## src/rtl/life_support_ctrl.sv

```systemverilog
// Multi-deck life-support and hull controller: shared power, shield and cabin temperature,
// per-deck O2, ship-state FSM and a latched loss-of-crew flag after a persistent hazard.
module life_support_ctrl #(
  parameter int unsigned W          = 32,
  parameter int unsigned DECKS      = 4,
  parameter int unsigned SHIELD_MAX = 200,
  parameter int unsigned TEMP_LIMIT = 100,
  parameter int unsigned ATK_DMG    = 5,
  parameter int unsigned GRACE      = 8
) (
  input  logic               clk,
  input  logic               rst,
  input  logic               load,
  input  logic [W-1:0]       pwr_in,
  input  logic [W-1:0]       shield_in,
  input  logic [W-1:0]       temp_in,
  input  logic [DECKS*W-1:0] o2_in,
  input  logic               chrg,
  input  logic [DECKS-1:0]   o2sup,
  input  logic               atk,
  input  logic [3:0]         mode,
  output logic [W-1:0]       outpower,
  output logic [W-1:0]       outshield,
  output logic [W-1:0]       outtemp,
  output logic [DECKS*W-1:0] outo2,
  output logic [1:0]         state,
  output logic [DECKS-1:0]   warn,
  output logic               fatal
);

  typedef enum logic [1:0] {
    StNormal   = 2'b00,
    StDefense  = 2'b01,
    StStealth  = 2'b10,
    StCritical = 2'b11
  } state_e;

  localparam int unsigned CW = $clog2(GRACE + 1);
  localparam logic [W-1:0]  ShieldMax = W'(SHIELD_MAX);
  localparam logic [W-1:0]  TempLimit = W'(TEMP_LIMIT);
  localparam logic [W-1:0]  AtkDmg    = W'(ATK_DMG);
  localparam logic [CW-1:0] GraceMax  = CW'(GRACE);
  localparam logic [CW-1:0] GraceLast = CW'(GRACE - 1);

  state_e        state_q, state_d;
  logic [W-1:0]  power_q, power_d;
  logic [W-1:0]  shield_q, shield_d;
  logic [W-1:0]  temp_q, temp_d;
  logic [W-1:0]  o2_q [DECKS];
  logic [W-1:0]  o2_d [DECKS];
  logic [CW-1:0] hcnt_q, hcnt_d;
  logic          fatal_q, fatal_d;
  logic          armed_q, armed_d;

  logic hot;
  logic any_o2_zero;
  logic hazard;

  always_comb begin
    hot         = temp_q >= TempLimit;
    any_o2_zero = 1'b0;
    for (int i = 0; i < DECKS; i++) begin
      any_o2_zero = any_o2_zero | (o2_q[i] == '0);
    end
    hazard = armed_q & (hot | any_o2_zero | (shield_q == '0));
  end

  always_comb begin
    state_d  = state_q;
    power_d  = power_q;
    shield_d = shield_q;
    temp_d   = temp_q;
    o2_d     = o2_q;
    hcnt_d   = hcnt_q;
    fatal_d  = fatal_q;
    armed_d  = armed_q;

    if (load) begin
      power_d  = pwr_in;
      shield_d = shield_in;
      temp_d   = temp_in;
      for (int i = 0; i < DECKS; i++) begin
        o2_d[i] = o2_in[i*W +: W];
      end
      armed_d = 1'b1;
      hcnt_d  = '0;
      state_d = StNormal;
    end else begin
      // CRITICAL ignores mode; it drops out as soon as the hazard is gone.
      if (hazard) begin
        state_d = StCritical;
      end else if (power_q == '0) begin
        state_d = StNormal;
      end else if (mode == 4'b0100) begin
        state_d = StDefense;
      end else if (mode == 4'b1000) begin
        state_d = StStealth;
      end else begin
        state_d = StNormal;
      end

      if (chrg) begin
        power_d = pwr_in;
      end else if (state_q == StDefense) begin
        power_d = (power_q >= W'(2)) ? power_q - W'(2) : '0;
      end else begin
        power_d = (power_q != '0) ? power_q - W'(1) : '0;
      end

      if (atk) begin
        shield_d = (shield_q >= AtkDmg) ? shield_q - AtkDmg : '0;
      end else if ((state_q == StDefense) && (shield_q < ShieldMax)) begin
        shield_d = shield_q + W'(1);
      end

      if (state_q == StStealth) begin
        temp_d = (temp_q == '1) ? temp_q : temp_q + W'(1);
      end else if ((power_q != '0) && (temp_q != '0)) begin
        temp_d = temp_q - W'(1);
      end

      for (int i = 0; i < DECKS; i++) begin
        if (o2sup[i]) begin
          o2_d[i] = o2_in[i*W +: W];
        end else begin
          o2_d[i] = (o2_q[i] != '0) ? o2_q[i] - W'(1) : '0;
        end
      end

      if (hazard) begin
        if (hcnt_q >= GraceLast) begin
          hcnt_d  = GraceMax;
          fatal_d = 1'b1;
        end else begin
          hcnt_d = hcnt_q + CW'(1);
        end
      end else begin
        hcnt_d = '0;
      end
    end
  end

  always_ff @(posedge clk) begin
    if (!rst) begin
      state_q  <= StNormal;
      power_q  <= '0;
      shield_q <= '0;
      temp_q   <= '0;
      o2_q     <= '{default: '0};
      hcnt_q   <= '0;
      fatal_q  <= 1'b0;
      armed_q  <= 1'b0;
    end else begin
      state_q  <= state_d;
      power_q  <= power_d;
      shield_q <= shield_d;
      temp_q   <= temp_d;
      o2_q     <= o2_d;
      hcnt_q   <= hcnt_d;
      fatal_q  <= fatal_d;
      armed_q  <= armed_d;
    end
  end

  always_comb begin
    outpower  = power_q;
    outshield = shield_q;
    outtemp   = temp_q;
    state     = state_q;
    fatal     = fatal_q;
    for (int i = 0; i < DECKS; i++) begin
      outo2[i*W +: W] = o2_q[i];
      warn[i]         = armed_q & ((o2_q[i] == '0) | hot);
    end
  end

endmodule

```

## config.mk

```make
export PLATFORM = asap7
export DESIGN_NAME = life_support_ctrl
export DESIGN_NICKNAME = d
export VERILOG_FILES = /design/src/rtl/life_support_ctrl.sv
export SDC_FILE = /design/constraint.sdc
export NUM_CORES = 1
export LEC_CHECK = 0
export CAP_MARGIN = 20
export CELL_PAD_IN_SITES_DETAIL_PLACEMENT = 1
export CELL_PAD_IN_SITES_GLOBAL_PLACEMENT = 2
export CORE_MARGIN = 1
export CORE_UTILIZATION = 35
export CORNER = BC
export CTS_CLUSTER_DIAMETER = 5
export DETAILED_ROUTE_END_ITERATION = 8
export DONT_BUFFER_PORTS = 1
export GPL_TIMING_DRIVEN = 0
export PLACE_DENSITY = 0.72
export SLEW_MARGIN = 20
export SYNTH_ARGS = -nofsm -noshare
export SYNTH_HDL_FRONTEND = slang
export SYNTH_SLANG_ARGS = --single-unit
```

## constraint.sdc

```tcl
# times in ps, capacitances in fF
create_clock -name clk -period 490 [get_ports clk]
set_input_delay 147 -clock clk [delete_from_list [all_inputs] [get_ports clk]]
set_output_delay 147 -clock clk [all_outputs]
set_load 1 [all_outputs]
```

Yosys cells after proc, flatten, opt, wreduce, memory -nomap -nowiden
Cells that the tools add are included.
{ "classes": {"add_sub_neg": 11, "order_cmp": 5, "eq_ne": 6, "mux": 27, "bitwise_logic": 17, "reduce_logical": 21} }
{ "ops": {"columns": ["cell", "count"], "rows": [
  ["$mux 32", 21],
  ["$logic_not 32->1", 6],
  ["$reduce_bool 32->1", 6],
  ["$sub 32x1->32 const B", 6],
  ["$mux 128", 1],
  ["$add 32x1->32 const B", 2],
  ["$eq 32x32->1 const B", 1],
  ["$ge 32x2->1 const B", 1],
  ["$ge 32x3->1 const B", 1],
  ["$ge 32x7->1 const B", 1],
  ["$lt 32x8->1 const B", 1],
  ["$sub 32x2->32 const B", 1],
  ["$sub 32x3->32 const B", 1],
  ["$or 1x1->1", 9],
  ["$mux 2", 4],
  ["$reduce_bool 3->1", 2],
  ["$and 1x1->1", 5],
  ["$add 4x1->4 const B", 1],
  ["$eq 4x3->1 const B", 1],
  ["$eq 4x4->1 const B", 1],
  ["$ge 4x3->1 const B", 1],
  ["$mux 4", 1],
  ["$reduce_or 4->1", 1],
  ["$ne 3x3->1 const B", 1],
  ["8 further kinds", 11]
]} }
{ "word_totals": {"regBits": 232, "input_bits": 237, "output_inout_bits": 231, "elab_cells": 99} }

Depth between registers and ports, before layout
Gate-level depths: netlist of run 1.
{ "depth": {"ltp_word": 9, "mapped_depth": 13, "mapped_depth_nobuf": 9} }

Worst setup path before layout of run 1
OpenSTA, ideal clock, no wires.
{ "synth_path": {"kind": "register -> output", "from": "register o2_q, in the netlist outo2[67]", "to": "output warn[2]", "t_arrival_ps": 250.3, "required_ps": 343.0, "setup_slack_ps": 92.7, "stages_incl_launch_ff": 9, "n_path_buf": 1, "path_cell_list": "DFFHQNx1 > AND5x1 > AND3x2 > AND5x1 > AND4x1 > AND3x1 > NAND2x1 > BUFx2 > AOI21x1"} }
{ "synth_between": {"elab_chain_cells": 3} }
{ "synth_rtl": {"columns": ["element", "line", "rtl"], "rows": [
  ["start, declared", "49", "logic [W-1:0] o2_q [DECKS];"],
  ["start signal, assigned", "149", "o2_q <= '{default: '0};"],
  ["start signal, assigned", "158", "o2_q <= o2_d;"],
  ["$logic_not 32->1", "173", "warn[i] = armed_q & ((o2_q[i] == '0) | hot);"],
  ["$or 1x1->1", "173", null],
  ["$and 1x1->1", "173", null],
  ["end, declared", "27", "output logic [DECKS-1:0] warn,"]
]} }
Every way passes these cells.

Worst setup path in the final report of run 1
{ "layout_path": {"from": "register o2_q, in the netlist outo2[96]", "to": "output warn[3]"} }
Same word-level chain as after synthesis.

==> results.md, run 1 <==
- # hold bufs at CTS: 0
- Die Wd: 28.90 um
- CP arrival: 332 ps
- TritonCTS clock tree: built
- Max-Cap Viols: 0
- Crit path kind: reg -> out
- Gr usage total: 0.1245
- Cell family with most CP delay: simple AND/OR/NAND/NOR gates
- CP dominant cell by count: BUFx3
- CTS max path bufs: 3
- Crit path largest cell delay: 48 ps
- Hold Fails Final Rpt: 0
- Async SR Flop Fraction: 0
- Area of the multi-input gates: 162.6 um^2
- Fillers: 4,406
- Ys Warns: 1
- Commonest cells after routing, fill and taps aside: INVx1 (260), DFFHQNx1 (227), AND2x2 (196)
- Total grt overflow: 0
- Status: complete, no violations
- Post-synthesis net count: 2,372
- Seq cells post-synth: 232
- Nets@finish: 2,437
- Ys flop type: DFFHQNx1
- Period utilization: 0.9775
- Crit end category: output port
- RD Place Congestion: 0.6208
- CP startpoint: outo2[96]
- # diodes: 0
- Worst r2r src: outshield[22]
- HPWL Detailed: 7046 um
- # clock sinks: 232
- Core box area: 717.4 um^2
- Max-slew violation count: 0
- Initial Util: 0.3531
- Pwr dens: 11,970 nW/um^2
- Post-synthesis sequential area ratio: 0.2671
- Via count of the first global-routing pass: 19,223
- Worst Hold Class: reg -> reg
- Vias: 21,353
- First-pass GRT wire length: 12,630 um
- Netlist Area Pre-Place: 253.3 um^2
- Synth Area per Inst: 0.1186 um^2
- # IOs: 468
- WP buf/inv: 2
- Crit-path slowest cell: DFFHQNx2
- Nature of the critical path startpoint: register
- Die Span Y: 28.90 um
- Via density: 8.572
- Clk Latency, worst-skew pair: 79 ps
- Avg WL per Cell: 3.650 um
- DRT antenna net count: 0
- Slew headroom: 0.6870
- Fin util: 0.4005
- Die area: 835.3 um^2
- Final setup TNS: 0 ps
- Fmax: 2.088 GHz
- VDD IR max: 7549 uV
- CTS buffer count: 53
- Cells after synthesis: 2,135
- Row cnt: 99
- RSZ-0062 raised after global routing: false
- CP required: 343 ps
- Leak pwr: 194.7 nW
- Drt initial violations: 440
- IO buf count: 0
- Overall power: 3.438 mW
- Pin count of the biggest net entering global routing: 14
- Final setup vio count: 0
- Commonest non-fill, non-tap cell in the layout: INVx1
- Synth-to-Final Area Change: 13.45%
- DR DRC count: 0
- Total Wirelength: 9092 um
- Clock-pin slew of the registers on the worst-case setup and hold paths: 9 ps
- Tmin final: 479.0 ps
- Post-synth cell types: 44
- Worst clock skew: 11.42 ps
- Slew @ Worst Pin: 100.2 ps
- Worst-path fanout max: 10
- Root buffer cell: BUFx8
- Min-delay src: hcnt_q[3]
- FF/Latch Area: 67.72 um^2
- First-pass DRT Iterations: 4
- Layout cell share with drive strength beyond 1: 0.4160
- # H-tree levels: 2
- Crit path cell chain: AND5x2 -> AND4x1 -> BUFx3 -> AND4x2 -> AND2x4 -> AND3x4 -> NAND3x1 -> BUFx3 -> AOI21x1
-- registers in the layout (all words and copies together) (netlist names) --
register,flops
fatal,1
outo2,128
armed_q,1
hcnt_q,4
state,2
outpower,32
outtemp,32
outshield,32
-- cells by family after synthesis --
logic type | count (synthesis) | share of synthesized area
AND/OR/NAND/NOR | 740 | 0.2729
AO/OA/AOI/OAI | 567 | 0.2564
buffers and inverters | 423 | 0.09400
flip-flops | 232 | 0.2671
XOR/XNOR | 173 | 0.1095
-- power by group --
part           switching (mW)  total, mW  internal (mW)  leakage [nW]
registers              0.0638      0.846          0.782          37.4
clock network           0.510       1.86           1.35          24.3
logic                   0.357      0.735          0.378           133
-- routing by layer --
layer,wire length (um),vias to the layer above,track usage
M2,3450,11814,0.2777
M4,1140,384,0.05914
M3,3918,1483,0.2313
M1,-,7672,-
M5,583,0,0.04558
M6,0,0,0
M7,0,-,0
-- path summary, 6_finish.rpt --
check	endpoint	slack (ps)	cells past startpoint
max	warn[3]	11	9
min	hcnt_q[0]	40	1
max reg2reg	outshield[17]	152	9
min reg2reg	hcnt_q[0]	40	1
-- repair_timing --
item | in CTS | in global routing
pin swaps | 0 | 1
gates resized for setup | 11 | 9
setup endpoints to repair | 4 | 4
setup buffers | 5 | 6
-- cells in the mapped netlist, types with 20 or more instances --
library cell / count / area [um^2]
INVx1: 260 / 11.37
DFFHQNx1: 232 / 67.65
AND2x2: 197 / 17.23
XNOR2x2: 171 / 27.42
AND3x1: 169 / 14.78
BUFx2: 151 / 11.01
AO21x1: 131 / 11.46
OA21x2: 104 / 10.61
OA211x2: 103 / 12.01
AND4x1: 78 / 7.961
NAND2x1: 60 / 5.249
NOR2x1: 59 / 5.161
AO22x1: 50 / 6.561
AOI21x1: 47 / 5.482
OR3x1: 45 / 3.937
AO32x1: 39 / 4.549
OR2x2: 39 / 3.412
AND5x1: 28 / 3.266
AO221x1: 27 / 3.937
OR4x1: 27 / 2.756
OAI21x1: 20 / 2.333
-- area by class of cell --
cell class / instances / share of cell area
Tap cell: 248 / 0.02517
Sequential cell: 232 / 0.2357
Timing Repair Buffer: 11 / 0.003349
Multi-Input combinational cell: 1480 / 0.5657
Buffer: 162 / 0.04328
Inverter: 260 / 0.03958
Clock buffer: 77 / 0.07880
Clock inverter: 21 / 0.008423
-- per-stage QoR --
step	std cells	setup WS, ps	instance area (um^2)	hold WS (ps)
2_1_floorplan	2135	92.67	253.3	40.27
3_3_place_gp	2383	58.89	260.5	41.52
3_5_place_dp	2383	58.70	260.5	43.12
4_1_cts	2486	0.6130	286.6	40.20
5_1_grt	2491	1.887	287.3	43.19
6_report	2491	11.00	287.3	39.80
Power figures use the tool's default switching activity.
==> inputs of run 2 (changes only) <==
Settings changed: SETUP_SLACK_MARGIN set to 30.0.
==> results.md, run 2 (synthesis gave the netlist of run 1 again) <==
- # hold bufs at CTS: 0 (unchanged)
- Worst-path fanout max: 10 (unchanged)
- Worst Hold Class: reg -> reg (unchanged)
- CP required: 343 ps (about the same)
- Slew @ Worst Pin: 97.56 ps (was 100.2 ps)
- Crit path kind: reg -> out (unchanged)
- Period utilization: 0.9181 (was 0.9775)
- Crit path cell chain: BUFx2 -> AND4x2 -> AND4x1 -> AND5x1 -> OA211x2 -> BUFx2 -> AOI21x1 (was AND5x2 -> AND4x1 -> BUFx3 -> AND4x2 -> AND2x4 -> AND3x4 -> NAND3x1 -> BUFx3 -> AOI21x1)
- Grt peak-use layer: M2 (unchanged)
- Clock-pin slew of the registers on the worst-case setup and hold paths: 8 ps (was 9 ps)
- DR DRC count: 0 (unchanged)
- CTS buffer count: 53 (unchanged)
- Row cnt: 99 (unchanged)
- Via count of the first global-routing pass: 19,342 (was 19,223)
- Layout cell share with drive strength beyond 1: 0.4245 (was 0.4160)
- Drt initial violations: 481 (was 440)
- Vias: 21,462 (was 21,353)
- Wl on M2: 3453 um (was 3450 um)
- Die Wd: 28.90 um (unchanged)
- Pwr dens: 11,860 nW/um^2 (was 11,970 nW/um^2)
- Nature of the critical path startpoint: register (unchanged)
- Worst clock skew: 11.21 ps (was 11.42 ps)
- Final setup vio count: 0 (unchanged)
- M4 usage: 0.05901 (was 0.05914)
- Avg WL per Cell: 3.637 um (was 3.650 um)
- Total Wirelength: 9144 um (was 9092 um)
- Routed length on M3: 3960 um (was 3918 um)
- RD Place Congestion: 0.6208 (unchanged)
- Commonest non-fill, non-tap cell in the layout: INVx1 (unchanged)
- M2 Usage GRT: 0.2785 (was 0.2777)
- Max-Cap Viols: 0 (unchanged)
- # diodes: 0 (unchanged)
- Clk Latency, worst-skew pair: 79 ps (about the same)
- Core box area: 717.4 um^2 (unchanged)
- # clock sinks: 232 (unchanged)
- Crit path largest cell delay: 38 ps (was 48 ps)
- First-pass DRT Iterations: 4 (unchanged)
- Max reg flops: 128 (unchanged)
- Max-slew violation count: 0 (unchanged)
- CP arrival: 303 ps (was 332 ps)
- Nets@finish: 2,460 (was 2,437)
- Status: complete, no violations (unchanged)
- Slew headroom: 0.6951 (was 0.6870)
- VDD IR max: 7567 uV (was 7549 uV)
- Leak pwr: 197.9 nW (was 194.7 nW)
- Die Span Y: 28.90 um (unchanged)
- First-pass GRT wire length: 12,670 um (was 12,630 um)
- Pin count of the biggest net entering global routing: 14 (unchanged)
- Initial Util: 0.3531 (unchanged)
- IO buf count: 0 (unchanged)
- Fillers: 4,421 (was 4,406)
- # IOs: 468 (unchanged)
- Synth-to-Final Area Change: 14.72% (was 13.45%)
- Total grt overflow: 0 (unchanged)
- Crit end category: output port (unchanged)
- Gr usage total: 0.1250 (was 0.1245)
- Root buffer cell: BUFx8 (unchanged)
- DRT antenna net count: 0 (unchanged)
- WP buf/inv: 2 (unchanged)
- TritonCTS clock tree: built (unchanged)
- Overall power: 3.447 mW (was 3.438 mW)
- Hold Fails Final Rpt: 0 (unchanged)
- # H-tree levels: 2 (unchanged)
- Via density: 8.537 (was 8.572)
- Final setup TNS: 0 ps (unchanged)
- CP dominant cell by count: BUFx2 (was BUFx3)
- Crit-path slowest cell: AND4x2 (was DFFHQNx2)
- Cell family with most CP delay: simple AND/OR/NAND/NOR gates (unchanged)
- Fmax: 2.223 GHz (was 2.088 GHz)
- Die area: 835.3 um^2 (unchanged)
- M3 Use GR: 0.2326 (was 0.2313)
- RSZ-0062 raised after global routing: true (was false)
- M4 wire length: 1141 um (was 1140 um)
- Commonest cells after routing, fill and taps aside: INVx1 (260), DFFHQNx1 (230), AND2x2 (196) (was INVx1 (260), DFFHQNx1 (227), AND2x2 (196))
- Tmin final: 449.9 ps (was 479.0 ps)
- CTS max path bufs: 3 (unchanged)
- HPWL Detailed: 7046 um (unchanged)
run 2: changes by cell type in the layout (fill, tap and decap cells not counted), moves of 2 or more:
cell      change
BUFx3        +22
BUFx6f        +2
AND4x2        +3
AND3x4        +2
AND5x1        -4
AND4x1        -3
AND5x2        +4
DFFHQNx1      +3
DFFHQNx2      -3
AND3x2        -2
run 2: worst register-to-register path, delay by kind of cell (launching register included):
| family | cells | stage delay [ps] |
|---|---|---|
| simple gates | 2 | 58 |
| xor+xnor | 1 | 21 |
| buf+inv | 3 | 104 |
| compound gates | 5 | 101 |
| flops | 1 | 38 |
run 2: worst paths after layout:
path | from | slack, ps | cells after the start | end
min | hcnt_q[3] | 40 | 1 | hcnt_q[0]
max reg2reg | state[0] | 154 | 11 | outtemp[16]
min reg2reg | hcnt_q[3] | 40 | 1 | hcnt_q[0]
max | outtemp[25] | 40 | 7 | warn[1]
run 2: layer usage:
metal,up-vias,share of wire
M7,-,0
M5,0,0.064
M2,11887,0.38
M3,1467,0.43
M6,0,0
M4,391,0.12
M1,7717,-
run 2: power breakdown:
part / switching [mW] / leakage, nW / total, mW / internal (mW)
sequential: 0.0627 / 37.3 / 0.845 / 0.782
clock: 0.511 / 24.3 / 1.86 / 1.35
combinational: 0.361 / 136 / 0.746 / 0.384
total: 0.935 / 198 / 3.45 / 2.51
run 2: what timing repair did:
| action | in CTS | in global routing |
|---|---|---|
| setup buffers | 23 | 10 |
| pin swaps | 3 | 4 |
| endpoints found under the setup margin | 4 | 4 |
| gates resized for setup | 23 | 8 |
run 2: final cells by class:
type / count / area, um^2 / area share
plain buffers: 163 / 12.66 / 0.04355
clock buffers: 77 / 22.64 / 0.07792
clock inverters: 21 / 2.420 / 0.008329
inverters: 260 / 11.37 / 0.03914
multi-input cells: 1480 / 163.7 / 0.5633
flip-flops and latches: 232 / 67.68 / 0.2329
well taps: 248 / 7.232 / 0.02489
repair buffers: 33 / 2.887 / 0.009935
run 2: per-stage QoR:
stage	hold WS [ps]	util	cells	area, um^2	worst slack, ps
global route	43.19	0.4051	2514	290.6	28.77
floorplan	40.27	-	2135	253.3	92.67
finish	40.29	0.4051	2514	290.6	40.11
CTS	40.20	0.4031	2504	289.2	29.22
detailed placement	43.12	0.3631	2383	260.5	58.70
global placement	41.52	0.3631	2383	260.5	58.89
==> inputs of run 3 (changes only) <==
Settings changed: CELL_PAD_IN_SITES_DETAIL_PLACEMENT 1 to not set, CELL_PAD_IN_SITES_GLOBAL_PLACEMENT 2 to not set, PLACE_DENSITY 0.72 to 0.48.
Clock period 490 ps to 520 ps, I/O delays scaled along.
==> results.md, run 3 (synthesis gave the netlist of run 1 again) <==
- Pint: 2.320 mW (was 2.512 mW)
- # diodes: 0 (unchanged)
- # H-tree levels: 2 (unchanged)
- CP required: 364 ps (was 343 ps)
- VDD IR max: 5517 uV (was 7567 uV)
- Period utilization: 0.9336
- DR DRC count: 0 (unchanged)
- Max-Cap Viols: 0 (unchanged)
- First-pass DRT Iterations: 4 (unchanged)
- Fmax: 2.060 GHz
- CTS buffer count: 54 (was 53)
- RSZ-0062 raised after global routing: true (unchanged)
- Status: complete, no violations (unchanged)
- Max reg flops: 128 (unchanged)
- Core box area: 717.4 um^2 (unchanged)
- Non-filler cells, final: 2,497 (was 2,514)
- Final worst setup slack: 34.55 ps (was 40.11 ps)
- Post-Place Setup Slack: 82.29 ps (was 58.70 ps)
- Crit end category: output port (unchanged)
- Crit path kind: reg -> out (unchanged)
- Synth-to-Final Area Change: 13.60% (was 14.72%)
- First-pass GRT wire length: 12,200 um (was 12,670 um)
- Commonest non-fill, non-tap cell in the layout: INVx1 (unchanged)
- Crit-path slowest cell: DFFHQNx1 (was AND4x2)
- Clock power share: 0.536 (was 0.539)
- Crit path largest cell delay: 43 ps (was 38 ps)
- Root buffer cell: BUFx8 (unchanged)
- Worst Hold Class: reg -> reg (unchanged)
- Hold Fails Final Rpt: 0 (unchanged)
- Leak pwr: 194.9 nW (was 197.9 nW)
- Clock-pin slew of the registers on the worst-case setup and hold paths: 9 ps (was 8 ps)
- WP buf/inv: 1 (was 2)
- Layout cell share with drive strength beyond 1: 0.4166 (was 0.4245)
- Via density: 8.575 (was 8.537)
- Final setup TNS: 0 ps (unchanged)
- Nature of the critical path startpoint: register (unchanged)
- Cell family with most CP delay: simple AND/OR/NAND/NOR gates (unchanged)
- Pin count of the biggest net entering global routing: 16 (was 14)
- Pwr dens: 11,160 nW/um^2 (was 11,860 nW/um^2)
- Commonest cells after routing, fill and taps aside: INVx1 (260), DFFHQNx1 (231), AND2x2 (196) (was INVx1 (260), DFFHQNx1 (230), AND2x2 (196))
- DRT antenna net count: 0 (unchanged)
- Via count of the first global-routing pass: 18,651 (was 19,342)
- TritonCTS clock tree: built (unchanged)
- Gr usage total: 0.1206 (was 0.1250)
- Die area: 835.3 um^2 (unchanged)
- Max-slew violation count: 0 (unchanged)
- Slew headroom: 0.7047 (was 0.6951)
- Crit path cell chain: AND5x2 -> AND3x4 -> AND5x1 -> AND4x2 -> AND3x2 -> NAND2x2 -> BUFx4f -> AOI21x1 (was BUFx2 -> AND4x2 -> AND4x1 -> AND5x1 -> OA211x2 -> BUFx2 -> AOI21x1)
- Die Span Y: 28.90 um (unchanged)
- # clock sinks: 232 (unchanged)
- Row cnt: 99 (unchanged)
- RD Place Congestion: 0.5992 (was 0.6208)
- Final setup vio count: 0 (unchanged)
- Worst clock skew: 11.67 ps (was 11.21 ps)
- CP arrival: 329 ps (was 303 ps)
- Nets@finish: 2,443 (was 2,460)
- Worst-path fanout max: 10 (unchanged)
- Switch share: 0.2773 (was 0.2712)
- Initial Util: 0.3531 (unchanged)
- Overall power: 3.210 mW (was 3.447 mW)
- HPWL Detailed: 6771 um (was 7046 um)
- Clk Latency, worst-skew pair: 82 ps (was 79 ps)
- Drt initial violations: 529 (was 481)
- CTS max path bufs: 3 (unchanged)
- Slew @ Worst Pin: 94.51 ps (was 97.56 ps)
- Total grt overflow: 0 (unchanged)
- Die Wd: 28.90 um (unchanged)
- DP Cell Count: 2,383 (unchanged)
- # IOs: 468 (unchanged)
- Tmin final: 485.5 ps
- NetSw: 0.8903 mW (was 0.9348 mW)
- Comb power frac: 0.216 (about the same)
- Vias: 21,412 (was 21,462)
- Reg power frac: 0.248 (was 0.245)
- IO buf count: 0 (unchanged)
- Avg WL per Cell: 3.531 um (was 3.637 um)
- Total Wirelength: 8817 um (was 9144 um)
[run 3: final cells by class]
| class | instances | area, um^2 |
|---|---|---|
| fill | 3546 | 429.7 |
| multi-input combinational | 1480 | 162.8 |
| sequential | 232 | 67.67 |
| clock buffer | 79 | 21.83 |
| buffer | 163 | 12.61 |
| inverter | 260 | 11.37 |
| tap | 248 | 7.232 |
| clock inverter | 20 | 2.858 |
| timing repair buffer | 15 | 1.312 |
[run 3: per-stage QoR]
stage          cell area [um^2]  hold slack [ps]  utilization
6_report                  287.7            39.84       0.4011
5_1_grt                   287.7            41.03       0.4011
4_1_cts                   287.1            40.16       0.4002
3_5_place_dp              260.5            42.37       0.3631
3_3_place_gp              260.5            41.95       0.3631
2_1_floorplan             253.3            40.27            -
[run 3: metal layers]
metal	GRT usage	routed length, um	up-vias
M7	0	0	-
M5	0.04883	632	4
M4	0.06163	1142	435
M1	-	-	7683
M3	0.2200	3755	1688
M6	0	4	0
M2	0.2656	3282	11602
[run 3: final timing paths]
kind,from,endpoint,depth (start not counted),slack (ps)
max,outo2[68],warn[2],8,35
min reg2reg,hcnt_q[3],hcnt_q[0],1,40
min,hcnt_q[3],hcnt_q[0],1,40
max reg2reg,outshield[10],outshield[14],9,185
[run 3: worst reg2reg max path, stage by stage, from the launching register on]
cell,delay (ps)
DFFHQNx1,54
AND4x1,29
AND3x1,35
AND5x1,55
AO21x1,23
BUFx2,29
NOR2x1,33
AO21x1,25
AO222x2,28
AND2x2,14
[run 3: power groups by stage]
stage | clock (mW) | combinational, mW | sequential (mW)
global placement | 0 | 0.681 | 0.810
finish | 1.72 | 0.694 | 0.796
CTS | 1.73 | 0.692 | 0.795
floorplan | 0 | 0.602 | 0.801
detailed placement | 0 | 0.682 | 0.810
global route | 1.77 | 0.720 | 0.799
[run 3: what timing repair did]
| action | in CTS | in global routing |
|---|---|---|
| setup buffers | 15 | 0 |
| cloned | 0 | 0 |
| gates resized for setup | 13 | 7 |
| endpoints found under the setup margin | 4 | 4 |
| hold buffers | 0 | 0 |
